### config.mk
export PLATFORM = asap7
export DESIGN_NAME = fetch_sequencer
export DESIGN_NICKNAME = d
export VERILOG_FILES = /design/src/rtl/fetch_sequencer.sv
export SDC_FILE = /design/constraint.sdc
export NUM_CORES = 1
export LEC_CHECK = 0
export ABC_AREA = 1
export BUFFER_PORTS_ARGS = -buffer_cell BUFx2_ASAP7_75t_R
export CAP_MARGIN = 20
export CORE_UTILIZATION = 40
export CORNER = TC
export CTS_BUF_LIST = BUFx4_ASAP7_75t_R BUFx8_ASAP7_75t_R
export CTS_CLUSTER_DIAMETER = 40
export DETAILED_ROUTE_END_ITERATION = 7
export PLACE_DENSITY = 0.6
export RECOVER_POWER = 100
export SLEW_MARGIN = 15
export SYNTH_ARGS = -nofsm -noshare
export SYNTH_HDL_FRONTEND = slang
export SYNTH_SLANG_ARGS = --single-unit
### constraint.sdc
# times in ps, capacitances in fF
create_clock -name clk -period 344 [get_ports clk]
set_input_delay 68.8 -clock clk [delete_from_list [all_inputs] [get_ports clk]]
set_output_delay 68.8 -clock clk [all_outputs]
set_load 10 [all_outputs]
### src/rtl/fetch_sequencer.sv
// Program counter and fetch controller for the 9-bit-instruction CPU.
// Addresses a combinational instruction ROM, registers the returned word and
// hands it to decode over a valid/ready handshake. Handles start, branch
// squash, back-pressure, halt detection and PC wrap-around.
module fetch_sequencer #(
  parameter logic [7:0]  RESET_PC  = 8'd0,
  parameter logic [8:0]  HALT_WORD = 9'b0000_00_000,
  parameter int unsigned CNT_W     = 16
) (
  input  logic             clk,
  input  logic             reset,
  input  logic             start,
  output logic [7:0]       rom_address,
  input  logic [8:0]       rom_instruction,
  output logic [8:0]       instr,
  output logic             instr_valid,
  input  logic             instr_ready,
  input  logic             branch_taken,
  input  logic [7:0]       branch_target,
  output logic             busy,
  output logic             halted,
  output logic [CNT_W-1:0] fetch_count
);

  typedef enum logic [1:0] {StIdle, StFetch, StDrain, StHalted} state_e;

  state_e           r_state;
  logic [7:0]       r_pc;
  logic [8:0]       r_instr;
  logic             r_instr_valid;
  logic [CNT_W-1:0] r_fetch_count;

  logic w_handshake;
  logic w_slot_free;
  logic w_is_halt;

  // A branch in the same cycle squashes the transfer, so it never counts.
  assign w_handshake = r_instr_valid && instr_ready && !branch_taken;
  assign w_slot_free = !r_instr_valid || w_handshake;
  assign w_is_halt   = (rom_instruction == HALT_WORD);

  // Control FSM, program counter, instruction register and delivered count.
  always_ff @(posedge clk) begin
    if (reset) begin
      r_state       <= StIdle;
      r_pc          <= RESET_PC;
      r_instr       <= 9'd0;
      r_instr_valid <= 1'b0;
      r_fetch_count <= '0;
    end else begin
      // Valid is only ever high in FETCH/DRAIN, so counting here is safe in
      // every state; a start below overrides it with the clear.
      if (w_handshake) begin
        r_fetch_count <= r_fetch_count + CNT_W'(1);
      end

      case (r_state)
        StIdle, StHalted: begin
          if (start) begin
            r_pc          <= RESET_PC;
            r_fetch_count <= '0;
            r_state       <= StFetch;
          end
        end

        StFetch: begin
          if (branch_taken) begin
            r_pc          <= branch_target;
            r_instr_valid <= 1'b0;
          end else if (w_slot_free) begin
            r_instr       <= rom_instruction;
            r_instr_valid <= 1'b1;
            if (w_is_halt) begin
              // PC stays on the halt word so the address stops moving.
              r_state <= StDrain;
            end else begin
              r_pc <= r_pc + 8'd1;
            end
          end
        end

        StDrain: begin
          if (branch_taken) begin
            r_pc          <= branch_target;
            r_instr_valid <= 1'b0;
            r_state       <= StFetch;
          end else if (w_handshake) begin
            r_instr_valid <= 1'b0;
            r_state       <= StHalted;
          end
        end

        default: r_state <= StIdle;
      endcase
    end
  end

  // Outputs come straight from registers; status is decoded from state.
  assign rom_address = r_pc;
  assign instr       = r_instr;
  assign instr_valid = r_instr_valid;
  assign fetch_count = r_fetch_count;
  assign busy        = (r_state == StFetch) || (r_state == StDrain);
  assign halted      = (r_state == StHalted);

endmodule

==> run summary, run 1 <==
The total of cells resized after clock tree synthesis came out at 0. The synthesized design contains 36 register bits. The setup total negative slack was 0 ps. The total global routing overflow came out at 0. Startpoint of the lowest-slack register-to-register path: r_state[1].

The finished layout holds 406 standard cells, fillers aside. Once the floorplan was initialized, standard cells occupied 41.78% of the core. Post-CTS timing repair inserted 0 buffers for setup.

The H-tree was split into 2 levels. The worst path required time was 275 ps. The share of the Yosys chip area taken by registers is 30.72%. The layer flagged by global routing as most heavily used is M2. STA classifies the critical path endpoint as an output pin.

Yosys attributes the largest share of cell area to DFFHQNx1 31%, NAND2x1 11%, AOI21x1 6.8%. Number of violations reported at the end of detailed-routing iteration 0: 53. After synthesis, the share of flip-flops with an asynchronous set or reset is 0%.

Relative to the synthesized area, the layout overhead comes to 16.55%. The number of pins exceeding their max-slew limit in the final report came out at 0. For the post-synth design cell area, the log shows 34.18 µm². Of all cell types, the one taking the most synthesized area is DFFHQNx1. The number of buffers on the longest clock path was 2; the count of yosys warnings during synthesis was 1. Worst flop-to-flop path endpoint: instr[4].

The portion of the clock cycle consumed by the worst path in the final layout came out at 93.24%. The tools report the number of antenna repair diodes as 0. Once placement completed, the tool counted placed cells totaling 398.

For the unique cell type count in the Yosys netlist, the log shows 29. The tools report the number of failing hold endpoints at the final stage as 0. The number of global-route vias before repair was 2294; the power per cell area was 13960 mW/mm². Across the routed clock network, the largest skew measured is 3.553 ps. The clock insertion delay at the later pin of the skew report was 56 ps; the normalized max-slew margin was 48.30%.

The end point of the worst hold path is rom_address[5]. The number of iterations in the first detailed-routing pass is 2, and the number of nets in the layout is 361. The worst hold path passes through 3 cells. The wire-length estimate of the detail-placed layout is 480.4 µm. After detailed routing, the average wire length per cell comes to 1.468 µm.

Clock tree synthesis found a total of 36 sinks. Global routing consumed, on the M2 layer, 12.57% of the routing resources. The most common flop cell mapped by yosys is DFFHQNx1. The congestion estimate from routability-driven global placement came to 0.5372.

Along the worst path, the maximum fanout reaches 9. At the end of the flow the core is filled with cells to 48.70%. The first global-routing pass estimated 976 µm of wire. The total cell area at the placement stage was 39.41 µm²; the number of vias per cell after detailed routing was 5.670.

The maximum single-stage delay on the critical path was 95 ps. Master cell of the clock root buffer: BUFx4. Max-cap violations in this run came to 0. Entering global routing, the biggest net connects 20 pins. By startpoint and endpoint, the worst setup path is classified as reg2out. The count of buffers added on input and output ports is 57. After floorplanning, the core was divided into 33 placement rows. The run gives 58 as the boundary pin count. The slew at the pin closest to its max-slew limit is 165.4 ps, and the chip height is 11.24 µm. The floorplan core area is 81.79 µm², and the length in cells of the worst reg-to-reg path is 4. Cells with a size suffix above 1 make up 29.71% of the layout. The tools report the number of buffers created by CTS as 5. STA puts the critical path data arrival time at 252 ps. Timing would allow up to 3118 MHz. For this design the static power due to leakage is 32.84 nW.

Hold repair after CTS inserted 0 buffers. Final antenna-violating net count: 0. Global routing consumed, over all layers together, 6.037% of the routing resources. Traced cell by cell, the critical path runs through XOR2x2 -> BUFx2.

The minimum clock period was 320.7 ps; the mean instance size in the synthesized netlist was 0.1216 µm². Wires add up to 596 µm. The worst-case IR drop observed on VDD is 2.521 mV.

The M4 capacity usage during global routing is 3.002%, and the clock-pin slew of the registers on the worst-case setup and hold paths is 22 ps. In this run the worst hold path is classified as in2reg. The flop-to-flop setup slack is 28 ps. With fillers left out, the area of the finished cells amounts to 39.83 µm². The via count of the routed design is 2302. The worst setup path is launched from a flip-flop. The worst hold path begins at branch_target[5].

TritonCTS built the clock tree. The post-synthesis net count was 303. The run finished with clean final reports. The number of instances in the synthesized netlist was 281. The slowest stage of the critical path is the DFFHQNx1 cell. Setup violations remaining at the end of the flow were counted as 0. For the overall die area, the log shows 126.4 µm². For this run, design rule violations remaining after detail routing come to 0.

Die boundary width: 11.24 µm. The tools report the M3 layer usage reported by global route as 11.67%. The share of the synthesized area in the top cell type works out to 30.72%. Setup repair after global routing left no endpoint under its margin.
Yosys cell counts (8+ instances only):
cell type  number
AND3x1         12
NOR3x1          8
NAND2x1        44
NAND3x1        10
DFFHQNx1       36
INVx1          48
AOI21x1        20
OAI21x1        16
NOR2x1         25
OA211x2        10
logic make-up after synthesis:
group / after synthesis / synth area share (%)
simple gates: 121 / 37.84
compound gates: 56 / 18.52
buf+inv: 63 / 10.58
xor+xnor: 5 / 2.346
flops: 36 / 30.72
per-stage QoR:
| step | total power, W | setup WS, ps | hold WS [ps] |
|---|---|---|---|
| floorplan | 0.0004621 | 78.72 | 55.66 |
| global placement | 0.0004920 | 45.15 | 58.38 |
| detailed placement | 0.0004918 | 41.04 | 58.48 |
| CTS | 0.0005656 | 22.42 | 34.90 |
| global route | 0.0005760 | 13.93 | 35.42 |
| finish | 0.0005559 | 23.26 | 36.18 |
critical path, delay by kind of cell, from the launching register on:
family / cells / cell delay (ps)
buf+inv: 1 / 42
xor+xnor: 1 / 58
flops: 1 / 95
sequential cells by signal (all words and copies together) (netlist names):
name,count
fetch_count,16
instr,9
r_state,2
instr_valid,1
rom_address,8
per-layer routing:
metal	wire length [µm]	up-vias
M7	0	-
M6	0	0
M5	29	0
M4	48	34
M3	276	87
M2	242	1186
M1	-	995
cell usage in the layout (no fill, tap or decap), types with 2 or more instances in the layout:
cell       n
AO21x1     7
OAI21x1   16
NOR2x1    27
INVx1     54
XOR2x2     3
AND3x1    12
XNOR2x2    2
AOI21x1   20
NAND3x1   10
OA21x2     2
NAND2x2    5
INVx3      2
OA211x2   10
NAND2x1   46
AND2x2     4
NOR3x1     8
BUFx2     57
NOR2x2     5
DFFHQNx1  36
BUFx4      6
report_power, final:
group	switching, W	internal [W]	total [W]
logic	0.000205	0.0000948	0.000299
registers	0.0000236	0.000156	0.000180
clock network	0.0000432	0.0000333	0.0000766
cell type report:
class,count,area [µm²]
clock buffers,6,0.6124
clock inverters,2,0.1312
fillers,495,41.96
inverters,57,2.683
multi-input cells,182,19.83
flip-flops and latches,36,10.50
well taps,66,1.925
repair buffers,57,4.155
worst max-delay path by stage:
stage	from	to	slack, ps	cells past startpoint
3_5_place_dp	branch_taken	instr[7]	41	6
5_1_grt	r_state[1]	instr[3]	14	4
6_report	r_state[1]	busy	23	2
4_1_cts	r_state[1]	busy	22	2
3_3_place_gp	branch_taken	instr[8]	45	6
2_1_floorplan	fetch_count[5]	fetch_count[11]	79	6
Power figures use the tool's default switching activity.
==> inputs of run 2 (changes only) <==
GPL_TIMING_DRIVEN = 0   (was not set)
==> run 2 against run 1 <==
Net effect:
- critical path depth rose by 1
- setup slack gained 12 ps
- sequential power shrank 4%
- count of clock-buffer cells in the layout did not move
- clock skew decreased by 1.2 ps
- design area rose by 1.1%
- highest routed layer unchanged
==> run summary, run 2 (same netlist as run 1, synthesis figures left out) <==
The setup violation total in the final timing report is 0 (unchanged). The flow ran to the end, and the final reports show no timing, DRC or antenna violations. The highest fanout seen on the critical path is 9 (unchanged).

The logs give 619 µm (+3.9%) for the final wirelength and 36 (unchanged) for the number of clock sinks. The slew at the pin closest to its max-slew limit works out to 114.3 ps (-51.15 ps). Setup repair after global routing left no endpoint under its margin.

The most common cell after layout, fill and taps aside was BUFx2. The number of iterations in the first detailed-routing pass came out at 3 (+1). The via count of the routed design is 2364 (+2.7%), and the number of failing hold endpoints at the final stage is 0 (unchanged).

The tools report the number of remaining DRC errors as 0 (unchanged). The final setup skew was 2.356 ps (-1.197 ps). The number of buffers on the longest clock path came out at 2 (unchanged). The logs give 2 (unchanged) for the number of levels in the clock H-tree and 292 µm (+5.8%) for the wire length on M3. The maximum number of pins on one net before global-route repair was 12 (-40%); the portion of the clock cycle consumed by the worst path in the final layout was 89.62% (-3.6 points). The tools report the number of nets in the layout as 367 (+1.7%).

The number of cell rows came out at 33 (unchanged). TritonCTS built the clock tree. Overall global routing resource usage: 6.356% (+0.32 points).

For the total cell area at the placement stage, the log shows 40.26 µm² (+2.1%). The global-route wire length before repair is 1036 µm (+6.1%). The start-to-end type of the worst setup path was reg2out. The worst supply voltage drop on vdd came out at 2.601 mV (+3.2%).

Power per cell area: 14000 mW/mm² (+0.30%). The hold-fix buffer count after cts came out at 0 (unchanged). The clock-pin slew of the registers on the worst-case setup and hold paths is 23 ps (about the same), and the flip-flop count of the largest register, all copies and words added is 16 (unchanged). Category of the worst setup path launch point: a flip-flop. The normalized max-slew margin came out at 64.29% (+16 points). The count of input and output buffers was 57 (unchanged). The mean routed wirelength per cell was 1.502 µm (+2.3%); the setup total negative slack was 0 ps (unchanged). The cell area after layout is 40.27 µm² (+1.1%).

The clock insertion delay at the later pin of the skew report was 55 ps (about the same); the number of violations reported at the end of detailed-routing iteration 0 was 24 (-55%). The least setup slack across all paths after layout was 35.70 ps (+12.44 ps); the routed length on M2 was 236 µm (-2.5%). The logs give 0 (unchanged) for the number of pins exceeding their max-slew limit in the final report and 3244 MHz (+4.0%) for the highest attainable clock frequency. The run gives 275 ps (about the same) as the worst path required time. The total global routing overflow is 0 (unchanged), and the final weighted congestion in routability-driven placement is 0.5116 (-4.8%). The tree is rooted in a BUFx4. The ratio of cells with drive above 1 in the final layout was 30.06% (+0.35 points).

The run gives 41.78% (unchanged) as the starting density of the core. The worst hold-check path type is in2reg. The minimum clock period is 308.3 ps (-12.44 ps).

The number of vias per cell after detailed routing was 5.738 (+1.2%); the worst path arrival time was 240 ps (-12 ps). For the boundary pin count, the log shows 58 (unchanged). The tools report the post-detailed-placement half-perimeter wirelength as 495.4 µm (+3.1%). The chip height came out at 11.24 µm (unchanged). The run gives 0 (unchanged) as the total of max-cap violations.

The number of buffers created by CTS was 5 (unchanged). The number of buffers added for setup after CTS was 0 (unchanged). The floorplan core area is 81.79 µm² (unchanged). The worst setup path is captured at an output pin.

The layout overhead on the synthesized area was 17.83%. The die boundary width was 11.24 µm (unchanged). The run gives 63.45 ps (+22.41 ps) as the setup slack after placement. Leaving out fill and tap cells, the most frequent cells in the layout are 61 x BUFx2, 55 x INVx1, 47 x NAND2x1, 36 x DFFHQNx1, 28 x NOR2x1. Number of global-route vias before repair: 2446 (+6.6%).

The total of cells resized after clock tree synthesis is 0 (unchanged). The leakage power total is 33.67 nW (+2.5%), and the final antenna-violating net count is 0 (unchanged). For the length of routed M4 wiring, the log shows 61 µm (+27%). The tools report the final design utilization as 49.23% (+0.53 points). The number of antenna repair diodes was 0 (unchanged).

The tools report the overall die area as 126.4 µm² (unchanged).
-- run 2: changes by cell type in the layout (fill, tap and decap cells not counted) --
cell     change
INVx3        -1
BUFx2        +4
INVx1        +1
NOR2x1       +1
NAND2x1      +1
NAND2x2      -1
BUFx6f       +2
NOR2x2       -1
-- run 2: worst paths after layout --
path,from,end,slack (ps),cells after the start
worst max-delay path,r_state[1],busy,36,3
worst min-delay path,branch_target[5],rom_address[5],35,3
worst max register to register,r_state[0],instr[5],39,6
worst min register to register,fetch_count[10],fetch_count[10],58,1
-- run 2: worst max-delay path: stages (launching register included) --
cell      delay [ps]
DFFHQNx1          51
BUFx2             40
XOR2x2            50
BUFx2             42
-- run 2: metal layers --
layer	GRT usage [%]	share of wire (%)	vias to the layer above
M4	2.937	9.9	33
M7	0	0	-
M2	12.78	38	1223
M1	-	-	1007
M3	13.01	47	101
M6	0	0	0
M5	2.279	4.7	0
-- run 2: stage by stage --
| stage | hold WS (ps) | total power, W | std cells |
|---|---|---|---|
| finish | 34.81 | 0.0005636 | 412 |
| global route | 33.66 | 0.0005841 | 412 |
| CTS | 34.09 | 0.0005841 | 412 |
| detailed placement | 58.86 | 0.0005090 | 404 |
| global placement | 58.05 | 0.0005087 | 404 |
| floorplan | 55.66 | 0.0004621 | 281 |
-- run 2: cell type report --
type | instances | area, µm²
Fill cell | 502 | 41.52
Multi-Input combinational cell | 182 | 19.71
Sequential cell | 36 | 10.50
Timing Repair Buffer | 57 | 4.155
Inverter | 57 | 2.654
Tap cell | 66 | 1.925
Clock buffer | 6 | 0.6124
Buffer | 6 | 0.5832
Clock inverter | 2 | 0.1312
-- run 2: where the power goes --
group           total, W  internal (W)  switching (W)
logic           0.000313      0.000100       0.000213
registers       0.000173      0.000156      0.0000169
clock network  0.0000778     0.0000334      0.0000444
total           0.000564      0.000290       0.000274
==> inputs of run 3 (changes only) <==
MAX_ROUTING_LAYER = M5   (was not set)
REMOVE_ABC_BUFFERS = 1   (was not set)
==> run 3 against run 2 <==
Net effect:
- via count is 0.21% higher
- sequential power is 4% higher
- global-route usage is 1.8 points higher
- register-to-register slack worse by 17 ps
==> run summary, run 3 (same netlist as run 1, synthesis figures left out) <==
The flow ran to the end, and the final reports show no timing, DRC or antenna violations. The overall die area was 126.4 µm² (unchanged). Walking the worst path, the cells encountered are XOR2x2 -> NOR2x2 -> NOR2x1 -> INVx1 -> AO21x1 -> NOR2x1. The maximum number of pins on one net before global-route repair is 20 (+8). The power per cell area works out to 14140 mW/mm² (+1.0%). For the number of levels in the clock H-tree, the log shows 2 (unchanged). The run gives 0 (unchanged) as the hold-fix buffer count after cts. The floorplan core area came out at 81.79 µm² (unchanged).

The run gives 398 (-1.5%) as the number of instances in the placed design. The run gives 0 ps (unchanged) as the setup total negative slack. The global-route wire length before repair came out at 1020 µm (-1.5%). Highest attainable clock frequency: 3110 MHz (-4.1%).

Leaving out fill and tap cells, the most frequent cell in the layout is BUFx2. The number of clock sinks is 36 (unchanged). The footprint of the multi-input gates is 19.83 µm² (+0.59%). The leakage power total was 33.07 nW (-1.8%). The number of pins exceeding their max-slew limit in the final report was 0 (unchanged); the length in cells of the worst reg-to-reg path was 6 (unchanged). The starting density of the core is 41.78% (unchanged).

The hold path startpoint was branch_target[5]. The count of placed standard cells in the final layout, fillers left out was 406 (-1.5%); the total of cells resized after clock tree synthesis was 0 (unchanged). The tools report the total global routing overflow as 0 (unchanged). The maximum single-stage delay on the critical path works out to 96 ps (+45 ps).

Number of buffers on the longest clock path: 2 (unchanged). The number of global-route vias before repair was 2441 (-0.20%); the slew at the pin closest to its max-slew limit was 158.9 ps (+44.65 ps). For the final setup skew, the log shows 2.135 ps (-0.2206 ps). Number of vias per cell after detailed routing: 5.835 (+1.7%). The storage element area is 10.50 µm² (unchanged). In the layout the commonest cells are 57 x BUFx2, 54 x INVx1, 46 x NAND2x1, 36 x DFFHQNx1, 27 x NOR2x1.

Number of failing hold endpoints at the final stage: 0 (unchanged). The cell area after layout was 39.98 µm² (-0.72%). The worst setup path is launched from a flip-flop.

On the critical path the largest part of the delay comes from flip-flops. The count of cells along the worst hold path is 3 (unchanged), and the count of input and output buffers is 57 (unchanged). The clock insertion delay at the later pin of the skew report came out at 55 ps (about the same). The master cell of the clock root buffer is BUFx4. For the setup violation total in the final timing report, the log shows 0 (unchanged). The number of iterations in the first detailed-routing pass was 2 (-1); the number of cell rows was 33 (unchanged). The clock-pin slew of the registers on the worst-case setup and hold paths was 22 ps (about the same). The die boundary width is 11.24 µm (unchanged), and the worst path arrival time is 366 ps (+127 ps). The tools report the number of nets in the layout as 361 (-1.6%).

The ratio of cells with drive above 1 in the final layout is 29.71% (-0.35 points). The number of remaining DRC errors is 0 (unchanged). The cell repeated most along the worst path was NOR2x1. The logs give 39.41 µm² (-2.1%) for the total cell area at the placement stage and 50.33% (-14 points) for the normalized max-slew margin.

The tools report the final weighted congestion in routability-driven placement as 0.5384 (+5.2%). The number of violations reported at the end of detailed-routing iteration 0 came out at 43 (+79%). The setup slack after placement is 39.15 ps (-24.30 ps). The run gives 5 (unchanged) as the number of buffers created by CTS. The tools report the number of buffers added for setup after CTS as 0 (unchanged). The flip-flop count of the largest register, all copies and words added was 16 (unchanged). The tools report the worst supply voltage drop on vdd as 3.559 mV (+37%).

The tools report the end point of the worst hold path as rom_address[5]. The run gives 478 µm (-3.5%) as the post-detailed-placement half-perimeter wirelength. The run gives 22.41 ps (-13.28 ps) as the least setup slack across all paths after layout. The final antenna-violating net count was 0 (unchanged). The number of antenna repair diodes was 0 (unchanged); the portion of the clock cycle consumed by the worst path in the final layout was 93.48% (+3.9 points). Overall global routing resource usage: 8.147% (+1.8 points). The startpoint identified for the worst register-to-register timing path is r_state[1]. The critical path is of the reg2reg type.

Setup repair after global routing left no endpoint under its margin. The mean routed wirelength per cell works out to 1.488 µm (-0.98%). The total of max-cap violations is 0 (unchanged), and the highest fanout seen on the critical path is 13 (+4). The worst path required time was 389 ps (+113 ps). STA classifies the critical path endpoint as a flip-flop. The worst hold path belongs to the class in2reg. Final wirelength: 604 µm (-2.4%). The count of fill cells added during filler insertion was 490 (-2.4%).

The number of buffer and inverter instances along the worst setup path was 1 (-1); the flop-to-flop setup slack was 22 ps (-17 ps). The boundary pin count was 58 (unchanged). The minimum clock period is 321.6 ps (+13.28 ps). Compared with the post-synthesis result, the final layout area differs by 16.98%.

The run gives 2369 (+0.21%) as the via count of the routed design. The worst flop-to-flop path endpoint is fetch_count[7]. TritonCTS built the clock tree. The chip height works out to 11.24 µm (unchanged). Worst-path cell with the longest stage delay: DFFHQNx1.
run 3: cell count changes in the layout (fill, tap and decap cells not counted):
cell | before | now
INVx2 | 1 | 0
INVx1 | 55 | 54
BUFx6f | 2 | 0
NAND2x1 | 47 | 46
NOR2x2 | 4 | 5
NAND2x2 | 4 | 5
BUFx2 | 61 | 57
BUFx8 | 0 | 1
BUFx4 | 6 | 7
NOR2x1 | 28 | 27
run 3: routing by layer:
metal | track usage (%) | up-vias | routed length, µm
M2 | 13.91 | 1244 | 259
M5 | 2.145 | 0 | 27
M4 | 2.098 | 32 | 35
M1 | - | 995 | -
M7 | - | - | 0
M3 | 12.36 | 98 | 282
M6 | - | 0 | 0
run 3: how the worst max path moves through the flow:
stage,start,to,slack [ps],depth (start not counted)
floorplan,r_state[1],fetch_count[7],55,6
global placement,branch_taken,instr[3],40,6
detailed placement,branch_taken,instr[8],39,6
CTS,r_state[1],busy,21,2
global route,r_state[1],instr[3],10,4
finish,r_state[1],fetch_count[7],22,6
run 3: metrics by stage:
stage | power [W] | hold WS, ps | utilization (%)
after global placement | 0.0004904 | 58.47 | 48.18
after global routing | 0.0005861 | 35.16 | 48.88
final | 0.0005653 | 35.91 | 48.88
after CTS | 0.0005759 | 35.08 | 49.27
after detailed placement | 0.0004909 | 58.89 | 48.18
after floorplan | 0.0004447 | 55.66 | -
run 3: worst register-to-register path, delay by kind of cell, from the launching register on:
kind / cells / stage delay, ps
and+or+nand+nor: 3 / 81
DFF: 1 / 96
AOI/OAI and AO/OA: 1 / 32
buffers and inverters: 1 / 44
xor gates and xnor gates: 1 / 59
run 3: final cells by class:
type,instances,share of cell area [%]
Multi-Input combinational cell,182,49.60
Sequential cell,36,26.26
Timing Repair Buffer,57,10.39
Inverter,57,6.710
Tap cell,66,4.814
Clock buffer,8,2.225
run 3: report_power, final:
group | internal, W | leakage, nW | switching (W) | total, W
combinational | 0.0000948 | 24.1 | 0.000202 | 0.000297
sequential | 0.000156 | 7.94 | 0.0000240 | 0.000180
clock | 0.0000462 | 1.07 | 0.0000418 | 0.0000880
total | 0.000297 | 33.1 | 0.000268 | 0.000565
